File: src/rtl/write_buffer.sv
// Posted block-write buffer between a data cache and data memory: single-cycle
// write-back into a FIFO, youngest-entry read forwarding, and miss reads that take priority over draining.
module write_buffer #(
  parameter int DEPTH = 4
) (
  input  logic        CLK,
  input  logic        RESET,
  input  logic        C_READ,
  input  logic        C_WRITE,
  input  logic [5:0]  C_ADDRESS,
  input  logic [31:0] C_WRITEDATA,
  output logic [31:0] C_READDATA,
  output logic        C_BUSYWAIT,
  output logic        M_READ,
  output logic        M_WRITE,
  output logic [5:0]  M_ADDRESS,
  output logic [31:0] M_WRITEDATA,
  input  logic [31:0] M_READDATA,
  input  logic        M_BUSYWAIT,
  output logic        BUF_EMPTY
);

  localparam int PTR_W = $clog2(DEPTH);
  localparam int CNT_W = PTR_W + 1;

  typedef enum logic [1:0] {IDLE, MWRITE, MREAD, RDONE} state_t;

  state_t           state;
  logic [5:0]       addr_q [DEPTH];
  logic [31:0]      data_q [DEPTH];
  logic [PTR_W-1:0] head;
  logic [PTR_W-1:0] tail;
  logic [CNT_W-1:0] count;
  logic             req_held;
  logic [31:0]      rd_reg;
  logic             m_read_q;
  logic             m_write_q;
  logic [5:0]       m_addr_q;
  logic [31:0]      m_wdata_q;

  logic             full;
  logic             push;
  logic             pop;
  logic             mem_done;
  logic             hit_any;
  logic [31:0]      fwd_data;

  // Fullness uses the registered count, so a pop on the same edge never admits a push.
  assign full     = (count == CNT_W'(DEPTH));
  assign push     = C_WRITE && !full;
  assign mem_done = req_held && !M_BUSYWAIT;
  assign pop      = (state == MWRITE) && mem_done;

  // Scan oldest to youngest so the last match wins.
  always_comb begin
    // NOTE: every always_comb output gets a default first so no latch is inferred.
    hit_any  = 1'b0;
    fwd_data = '0;
    for (int i = 0; i < DEPTH; i++) begin
      if (CNT_W'(i) < count && addr_q[head + PTR_W'(i)] == C_ADDRESS) begin
        hit_any  = 1'b1;
        fwd_data = data_q[head + PTR_W'(i)];
      end
    end
  end

  always_comb begin
    C_READDATA = '0;
    C_BUSYWAIT = 1'b0;
    if (C_READ && hit_any)
      C_READDATA = fwd_data;
    else if (state == RDONE)
      C_READDATA = rd_reg;
    if (!RESET)
      C_BUSYWAIT = 1'b0;
    else if (C_WRITE)
      C_BUSYWAIT = full;
    else if (C_READ)
      C_BUSYWAIT = !hit_any && (state != RDONE);
  end

  // NOTE: the entry array has no reset; count/head/tail alone decide validity.
  always_ff @(posedge CLK) begin
    if (push) begin
      addr_q[tail] <= C_ADDRESS;
      data_q[tail] <= C_WRITEDATA;
    end
  end

  // NOTE: sequential state uses non-blocking assignments only.
  always_ff @(posedge CLK or negedge RESET) begin
    if (!RESET) begin
      state     <= IDLE;
      head      <= '0;
      tail      <= '0;
      count     <= '0;
      req_held  <= 1'b0;
      rd_reg    <= '0;
      m_read_q  <= 1'b0;
      m_write_q <= 1'b0;
      m_addr_q  <= '0;
      m_wdata_q <= '0;
    end else begin
      if (push) tail <= tail + 1'b1;
      if (pop)  head <= head + 1'b1;
      count <= count + CNT_W'(push) - CNT_W'(pop);

      case (state)
        IDLE: begin
          req_held <= 1'b0;
          if (C_READ && !hit_any) begin
            state    <= MREAD;
            m_read_q <= 1'b1;
            m_addr_q <= C_ADDRESS;
          end else if (count != '0) begin
            state     <= MWRITE;
            m_write_q <= 1'b1;
            m_addr_q  <= addr_q[head];
            m_wdata_q <= data_q[head];
          end else if (push) begin
            // Empty buffer: the entry being pushed is the head, so start draining it now.
            state     <= MWRITE;
            m_write_q <= 1'b1;
            m_addr_q  <= C_ADDRESS;
            m_wdata_q <= C_WRITEDATA;
          end
        end
        MWRITE: begin
          req_held <= 1'b1;
          if (mem_done) begin
            state     <= IDLE;
            m_write_q <= 1'b0;
            m_addr_q  <= '0;
            m_wdata_q <= '0;
          end
        end
        MREAD: begin
          req_held <= 1'b1;
          if (mem_done) begin
            state    <= RDONE;
            rd_reg   <= M_READDATA;
            m_read_q <= 1'b0;
            m_addr_q <= '0;
          end
        end
        RDONE:   state <= IDLE;
        default: state <= IDLE;
      endcase
    end
  end

  assign M_READ      = m_read_q;
  assign M_WRITE     = m_write_q;
  assign M_ADDRESS   = m_addr_q;
  assign M_WRITEDATA = m_wdata_q;
  assign BUF_EMPTY   = (count == '0) && (state != MWRITE);

endmodule

File: config.mk
export PLATFORM = ihp-sg13g2
export DESIGN_NAME = write_buffer
export DESIGN_NICKNAME = d
export VERILOG_FILES = /design/src/rtl/write_buffer.sv
export SDC_FILE = /design/constraint.sdc
export NUM_CORES = 1
export LEC_CHECK = 0
export BUFFER_PORTS_ARGS = -buffer_cell sg13g2_buf_2
export CAP_MARGIN = 20
export CORE_MARGIN = 24
export CORE_UTILIZATION = 50
export CTS_CLUSTER_DIAMETER = 100
export DETAILED_ROUTE_END_ITERATION = 10
export HOLD_SLACK_MARGIN = 0.15
export PLACE_DENSITY = 0.7
export SLEW_MARGIN = 0
export SYNTH_ARGS = -nofsm -noshare
export SYNTH_HDL_FRONTEND = slang
export SYNTH_SLANG_ARGS = --single-unit
File: constraint.sdc
create_clock -name CLK -period 2.6 [get_ports CLK]
set_input_delay 0.26 -clock CLK [delete_from_list [all_inputs] [get_ports CLK]]
set_output_delay 0.26 -clock CLK [all_outputs]
set_load 0.02 [all_outputs]
==> results of run 1 <==
worst max-delay path, cell delays in order, from the launching register on:
cell	delay [ps]
dfrbpq_2	250
buf_8	120
mux2_2	180
mux2_1	130
xor2_1	110
nor4_1	160
buf_2	150
buf_4	170
buf_2	150
mux4_1	250
and2_1	80
o21ai_1	130
buf_2	140
through the flow:
step	utilization, %	power (W)
6_report	61.2	0.0202
5_1_grt	61.2	0.0212
4_1_cts	60.0	0.0198
3_5_place_dp	55.6	0.0164
3_3_place_gp	55.6	0.0162
2_1_floorplan	-	0.0143
kinds of logic (layout without fill, tap and decap cells):
family	count (synthesis)	after routing
xor+xnor	33	33
flops	234	234
mux	301	301
other cells	1	152
compound gates	352	352
buf+inv	241	537
simple gates	414	414
final cells by class:
class / count / area [um2] / share of cell area, %
multi-input cells: 1100 / 14000 / 42.3
flip-flops and latches: 234 / 11500 / 34.5
repair buffers: 452 / 4650 / 14.0
clock buffers: 42 / 1710 / 5.15
tie cells: 152 / 1100 / 3.32
inverters: 42 / 230 / 0.694
clock inverters: 1 / 5.44 / 0.0164
metal layers:
layer   routed length (um)  share of wire (%)  vias up
Metal1                   -                  -     6553
Metal2               31500                 51     6090
Metal3               27300                 44      453
Metal4                2980                4.8       10
Metal5                  27              0.044        -
final timing paths:
check / to / cells after the start
max: C_READDATA[22] / 12
min: data_q[2][25]$_DFFE_PP_ / 2
max reg2reg: M_WRITEDATA[24]$_DFFE_PN0P_ / 14
min reg2reg: M_WRITEDATA[11]$_DFFE_PN0P_ / 2
max in group asynchronous: rd_reg[10]$_DFFE_PN0P_ / 3
min in group asynchronous: rd_reg[27]$_DFFE_PN0P_ / 2
where the power goes:
group | switching (W) | internal (W)
Clock | 0.00111 | 0.00210
Sequential | 0.000844 | 0.00730
Combinational | 0.00440 | 0.00440
Total | 0.00635 | 0.0138
cell usage in the layout (no fill, tap or decap), types with 45 or more instances in the layout:
| master | n |
|---|---|
| nor2b_1 | 99 |
| nand3_1 | 73 |
| nand2_1 | 108 |
| a21oi_1 | 117 |
| buf_2 | 195 |
| dfrbpq_1 | 232 |
| o21ai_1 | 145 |
| buf_1 | 174 |
| and2_1 | 45 |
| tiehi | 152 |
| a221oi_1 | 70 |
| mux2_1 | 254 |
what timing repair did:
item,4_1_cts,5_1_grt
setup endpoints to repair,33,33
setup buffers,4,24
pin swaps,7,43
gates resized for setup,39,68
hold buffers,32,3
endpoints found under the hold margin,32,7
==> run metrics, run 1 <==
status finished clean; Post-route DRC 0; Hold Startpoint C_WRITEDATA[25]; Reg-to-Reg Start head[1]$_DFFE_PN0P_; LEAKAGE 1560 nW; worst hold path class in -> reg; Ant. Diodes 0; via count 13,100; Max-slew headroom 79.1%; arrival time worst endpoint 2340 ps; first-pass GRT wire length 93,600 um; Max clock buf depth 3; DRT antenna net count 0; Clock Latency Late Sink 300 ps; PwrDens 607 mW/mm2; Yosys cell types 35; top cells by area, synth dfrbpq_1 (41%), mux2_1 (17%), mux4_1 (5.4%); Initial DRC Count 846; mux contribution to synthesized area 22.6%; dpl cells 1,917; final critical-path required period 2600 ps; startpoint types register; clock root cell buf_8; main combinational cell family by area after synthesis multiplexers; Routed WL 61,800 um; peak supply drop 8.76 mV; Final TNS setup 0 ps; Overflow after GRT 0; register area share after synthesis 41.4%; Yosys reg bits 234; share of cells above drive strength 1 15.1%; 1st-pass router iterations 5; synthesis warning total 1; Critical Path RT 2340 ps; wire length per cell 30.5 um; CTS tree done; Final Non-Filler Cells 2,023; routed vias/inst 6.48; Final Hold Fails 0; initial antenna violation count 0; Placement Cell Area 0.0301 mm2; Top Usage Layer GRT Metal2; Final setup viols 0; Max Slew Vio Count 0; die footprint 0.0802 mm2; IO Pins 149; Final Cycle Share 99.9%; Max Fclk 0.385 GHz; Post-Syn Area per Cell 17.6 um2; H-tree depth 3; GR Layer Usage Metal4 0.345%; Yosys top cell by area dfrbpq_1; max-fanout violation count 0; All-Layer GR Usage 9.82%; CP endpoint kind primary output; pre-CTS WS 138 ps; Worst Path Class, Setup reg -> out; Post-Synthesis Cell Area 0.0277 mm2; Max Cap Violations 0; crit path max fanout 8; num tapcells 0; clk_skew 15.4 ps; Top FF cell, synth dfrbpq_1; xor/xnor share of the synthesized area 1.73%; list of most frequent post-synthesis cells mux2_1 (254), dfrbpq_1 (234), o21ai_1 (145); complex-gate fraction of the synthesized area 13.1%; largest net degree at the start of global routing 9; port bufs 148; Starting Density 51.0%; area added between synthesis and finish 20.0%; vias in the first global route 13,100; clock-pin slew on the worst setup and hold paths 30 ps; Syn Inst Count 1,576; Vert. Die Dim 283 um; Metal2 GRT Util 24.3%; row cnt 61; Metal3 Use GR 15.5%; GPL Wtd Cong 0.515; Die Width 283 um; Hold WS 188 ps; TritonCTS Buffers 39; simple-gate area share of the yosys netlist 13.2%; Core ar. 0.0542 mm2; max reg flops 128; DPL Wire Length 47,800 um; most frequent cell after synthesis mux2_1; final instance area 0.0332 mm2; RSZ-0062 raised after global routing true; fill count 2,708; Worst-Margin Slew 525 ps; post-synth top area share 41.4%; Total Nets Final 2,096; reg-to-reg slack, setup 470 ps; critical path startpoint head[1]$_DFFE_PN0P_; setup ws final 3.48 ps; Sink Count 234
Power figures use the tool's default switching activity.
==> run 2: changes to the inputs <==
REMOVE_ABC_BUFFERS = 1   (was default)
==> run metrics, run 2 (synthesis gave the netlist of run 1 again) <==
Top Usage Layer GRT Metal2; Sink Count 234 (unchanged); via count 13,000 (-0.60%); startpoint types register; CTS tree done; Worst Path Class, Setup reg -> out; worst hold path class in -> reg; Final TNS setup -57.5 ps (-57.5 ps); Max Slew Vio Count 0 (unchanged); Routed WL 63,000 um (+2.0%); commonest non-fill, non-tap cell in the layout mux2_1; Die Width 283 um (unchanged); vias in the first global route 13,100 (+0.32%); final critical-path required period 2660 ps (+61.0 ps); DRT antenna net count 0 (unchanged); LEAKAGE 1560 nW (about the same); TritonCTS Buffers 39 (unchanged); Max Cap Violations 0 (unchanged); Ant. Diodes 0 (unchanged); Vert. Die Dim 283 um (unchanged); Final setup viols 1 (+1); die footprint 0.0802 mm2 (unchanged); max-fanout violation count 0 (unchanged); Metal2 GRT Util 24.6% (+0.29 points); DPL Wire Length 48,600 um (+1.5%); Clock Latency Late Sink 300 ps (about the same); Hold WS 189 ps (+0.559 ps); Worst-Margin Slew 759 ps (+234 ps); clock root cell buf_8; row cnt 61 (unchanged); peak supply drop 17.0 mV (+94%); largest net degree at the start of global routing 9 (unchanged); failing checks setup timing; share of cells above drive strength 1 15.0% (-0.11 points); All-Layer GR Usage 9.93% (+0.11 points); first-pass GRT wire length 94,300 um (+0.69%); Initial DRC Count 643 (-24%); 1st-pass router iterations 5 (unchanged); Worst R2R Path Depth 15 (+1); max reg flops 128 (unchanged); GPL Wtd Cong 0.518 (+0.52%); Core ar. 0.0542 mm2 (unchanged); arrival time worst endpoint 2400 ps (+60 ps); Overflow after GRT 0 (unchanged); GR Layer Usage Metal4 0.303% (-0.043 points); crit path max fanout 8 (unchanged); wire length per cell 31.0 um (+1.6%); Starting Density 51.0% (unchanged); clk_skew 10.4 ps (-4.97 ps); H-tree depth 3 (unchanged); Post-route DRC 0 (unchanged); Max-slew headroom 69.7% (-9.3 points); clock-pin slew on the worst setup and hold paths 30 ps (about the same); Max Fclk 0.376 GHz (-2.3%); PwrDens 602 mW/mm2 (-0.77%); num tapcells 0 (unchanged); initial antenna violation count 0 (unchanged); pre-CTS WS 34.2 ps (-104 ps); port bufs 148 (unchanged); RSZ-0062 raised after global routing true; Max clock buf depth 3 (unchanged); CP endpoint kind primary output; reg-to-reg slack, setup 310 ps (-160 ps); area added between synthesis and finish 20.3%; status complete, but fails checks; power after layout 0.0201 W (-0.49%); Final Hold Fails 0 (unchanged); hold path depth 2 (unchanged); Metal3 Use GR 15.7% (+0.19 points); Critical Path RT 2340 ps (about the same); Final Cycle Share 102% (+2.3 points); routed vias/inst 6.41 (-0.99%); IO Pins 149 (unchanged); commonest non-fill, non-tap cells in the layout mux2_1 (254), dfrbpq_1 (232), buf_2 (190); fill count 2,701 (-0.26%); Total Nets Final 2,104 (+0.38%); setup ws final -57.5 ps (-61.0 ps)
[run 2: cell types whose count changed in the layout (fill, tap and decap cells not counted), sizes merged]
cell,change
inv,+1
buf,+10
dlygate4sd3,-3
[run 2: what timing repair did]
action | 4_1_cts | 5_1_grt
endpoints found under the setup margin | 33 | 32
pin swaps | 7 | 58
setup buffers | 10 | 31
hold endpoints to repair | 32 | 0
gates cloned | 0 | 0
hold buffers | 32 | 0
gates resized for setup | 29 | 75
[run 2: critical path: stages (launching register included)]
cell,delay (ps)
dfrbpq_2,240
buf_8,110
buf_2,90
mux4_1,150
xnor2_1,90
nand4_1,180
nor4_2,190
buf_4,180
buf_1,80
buf_1,90
mux4_1,220
and2_1,80
o21ai_1,210
buf_2,170
[run 2: area by class of cell]
type	instances	area, um2	share of cell area (%)
Multi-Input combinational cell	1100	14000	42.2
Sequential cell	234	11500	34.4
Timing Repair Buffer	460	4770	14.3
Clock buffer	41	1660	5.00
Tie cell	152	1100	3.31
Inverter	42	230	0.692
Clock inverter	2	18.1	0.0545
[run 2: worst paths after layout]
kind,startpoint,endpoint
setup / recovery,head[1]$_DFFE_PN0P_,C_READDATA[3]
hold / removal,C_WRITEDATA[9],data_q[1][9]$_DFFE_PP_
setup reg to reg,head[1]$_DFFE_PN0P_,M_WRITEDATA[4]$_DFFE_PN0P_
hold reg to reg,M_WRITEDATA[16]$_DFFE_PN0P_,M_WRITEDATA[16]$_DFFE_PN0P_
max in group asynchronous,RESET,M_WRITEDATA[13]$_DFFE_PN0P_
min in group asynchronous,RESET,rd_reg[21]$_DFFE_PN0P_
[run 2: stage by stage]
step	util, %	instances	instance area, um2
floorplan	-	1528	26800
global placement	55.6	1916	30200
detailed placement	55.6	1916	30200
CTS	60.0	2001	32600
global route	61.4	2031	33300
finish	61.4	2031	33300
[run 2: power by group]
group          total [W]  internal, W  switching [W]
sequential       0.00819      0.00731       0.000881
clock            0.00315      0.00204        0.00110
combinational    0.00872      0.00433        0.00439
[run 2: metal layers]
metal / vias up / wire, um
Metal1: 6571 / -
Metal2: 6043 / 32900
Metal3: 411 / 27400
Metal4: 2 / 2640
Metal5: - / 5
==> run 3: changes to the inputs <==
TNS_END_PERCENT = 5   (was default)
==> run metrics, run 3 (synthesis gave the netlist of run 1 again) <==
status finished clean; LEAKAGE 1570 nW (+0.81%); Ant. Diodes 0 (unchanged); Initial DRC Count 665 (+3.4%); Sink Count 234 (unchanged); Core ar. 0.0542 mm2 (unchanged); dpl cells 1,916 (unchanged); Reg-to-Reg Start head[1]$_DFFE_PN0P_; routed vias/inst 6.43 (+0.28%); max-fanout violation count 0 (unchanged); Starting Density 51.0% (unchanged); max reg flops 128 (unchanged); hold path depth 2 (unchanged); first-pass GRT wire length 94,300 um (unchanged); most common cell type on the critical path buf_2; vias in the first global route 13,100 (unchanged); Hold Startpoint C_WRITEDATA[9]; arrival time worst endpoint 2340 ps (-60 ps); final instance area 0.0328 mm2 (-1.4%); Max Fclk 0.385 GHz (+2.3%); 1st-pass router iterations 5 (unchanged); commonest non-fill, non-tap cell in the layout mux2_1; crit path max fanout 8 (unchanged); Final Non-Filler Cells 2,015 (-0.79%); area added between synthesis and finish 18.7%; Worst-Margin Slew 747 ps (-11.9 ps); CTS tree done; clk_skew 8.25 ps (-2.19 ps); Overflow after GRT 0 (unchanged); All-Layer GR Usage 9.93% (unchanged); Worst Path Class, Setup reg -> out; Metal3 Use GR 15.7% (unchanged); Vert. Die Dim 283 um (unchanged); wire length per cell 31.0 um (-0.21%); Post-route DRC 0 (unchanged); IO Pins 149 (unchanged); critical path's slowest cell dfrbpq_2; port bufs 148 (unchanged); startpoint types register; via count 13,000 (-0.51%); RSZ-0062 raised after global routing true; GR Layer Usage Metal4 0.303% (unchanged); clock root cell buf_8; num tapcells 0 (unchanged); Max-slew headroom 70.2% (+0.48 points); TritonCTS Buffers 39 (unchanged); CP top delay family buffers and inverters; Placement Cell Area 0.0302 mm2 (unchanged); PwrDens 605 mW/mm2 (+0.38%); H-tree depth 3 (unchanged); CP endpoint kind primary output; Critical Path RT 2340 ps (about the same); row cnt 61 (unchanged); Final Cycle Share 99.9% (-2.3 points); Max Cap Violations 0 (unchanged); Routed WL 62,400 um (-0.99%); Metal2 GRT Util 24.6% (unchanged); Final setup viols 0 (-1); largest net degree at the start of global routing 9 (unchanged); die footprint 0.0802 mm2 (unchanged); Clock Latency Late Sink 300 ps (about the same); GPL Wtd Cong 0.518 (unchanged); crit path cell chain buf_1 > mux2_1 > mux2_1 > or2_1 > a221oi_1 > buf_2 > buf_2 > buf_4 > nand3b_1 > mux4_1 > and2_1 > o21ai_1 > buf_2; Max Slew Vio Count 0 (unchanged); Worst R2R Path Depth 15 (unchanged); DPL Wire Length 48,600 um (unchanged); Total Nets Final 2,088 (-0.76%); Worst R2R End M_WRITEDATA[4]$_DFFE_PN0P_; reg-to-reg slack, setup 320 ps (about the same); CP max stage delay 240 ps (about the same); Final Hold Fails 0 (unchanged); Max clock buf depth 3 (unchanged); DRT antenna net count 0 (unchanged); peak supply drop 19.4 mV (+14%); hold path endpoint data_q[1][9]$_DFFE_PP_; Die Width 283 um (unchanged); Top Usage Layer GRT Metal2; initial antenna violation count 0 (unchanged); clock-pin slew on the worst setup and hold paths 30 ps (about the same); worst hold path class in -> reg; share of cells above drive strength 1 13.9% (-1.1 points); final critical-path required period 2600 ps (-60.1 ps); commonest non-fill, non-tap cells in the layout mux2_1 (254), dfrbpq_1 (232), buf_1 (193); Crit path buffers/inverters 5 (-1)
-- run 3: what timing repair did --
action | CTS | global route
pin swaps | 8 | 28
hold endpoints to repair | 32 | 0
endpoints found under the setup margin | 33 | 32
hold buffers | 32 | 0
resized for setup | 29 | 28
setup buffers | 10 | 15
-- run 3: worst reg2reg max path, stage by stage, from the launching register on --
cell and delay [ps]:
dfrbpq_2 240, buf_8 110, mux2_1 170, xnor2_1 150, buf_1 110, nand3_1 120
buf_1 110, buf_1 70, a22oi_1 80, a221oi_1 150, buf_1 120, a21oi_2 170
buf_2 220, buf_1 190, nand2_1 90, o21ai_1 50
-- run 3: cell type report --
class / count / area [um2]
Clock buffer: 41 / 1660
Clock inverter: 2 / 18.1
Fill cell: 2743 / 21400
Multi-Input combinational cell: 1100 / 14000
Sequential cell: 234 / 11500
Tie cell: 152 / 1100
Timing Repair Buffer: 444 / 4330
Inverter: 42 / 230
-- run 3: worst max path at each step --
stage | startpoint | end | slack [ps] | cells past startpoint
4_1_cts | head[1]$_DFFE_PN0P_ | C_READDATA[25] | -20 | 15
2_1_floorplan | head[1]$_DFFE_PN0P_ | M_WRITEDATA[15]$_DFFE_PN0P_ | -6200 | 8
3_3_place_gp | head[0]$_DFFE_PN0P_ | M_WRITEDATA[14]$_DFFE_PN0P_ | 70 | 13
6_report | head[1]$_DFFE_PN0P_ | C_READDATA[25] | 3 | 13
5_1_grt | head[1]$_DFFE_PN0P_ | C_READDATA[3] | -160 | 13
3_5_place_dp | head[0]$_DFFE_PN0P_ | M_WRITEDATA[24]$_DFFE_PN0P_ | 30 | 13
-- run 3: layer usage --
layer / wire length, um / share of wire [%]
Metal5: 7 / 0.011
Metal4: 2710 / 4.3
Metal3: 27200 / 44
Metal2: 32400 / 52
-- run 3: metrics by stage --
step	worst slack, ps	total power [W]	setup TNS (ps)	util (%)	hold WS, ps
floorplan	-6200	0.0146	-468980	-	284
global placement	65.9	0.0161	0	55.6	282
detailed placement	34.2	0.0164	0	55.6	286
CTS	-17.5	0.0197	-17.5	60.0	157
global route	-161	0.0209	-3310	60.6	155
finish	2.61	0.0199	0	60.6	188
-- run 3: where the power goes --
| group | total, W | switching [W] | internal, W |
|---|---|---|---|
| Clock | 0.00315 | 0.00110 | 0.00204 |
| Sequential | 0.00818 | 0.000877 | 0.00731 |
| Combinational | 0.00853 | 0.00434 | 0.00419 |
| Total | 0.0199 | 0.00632 | 0.0135 |
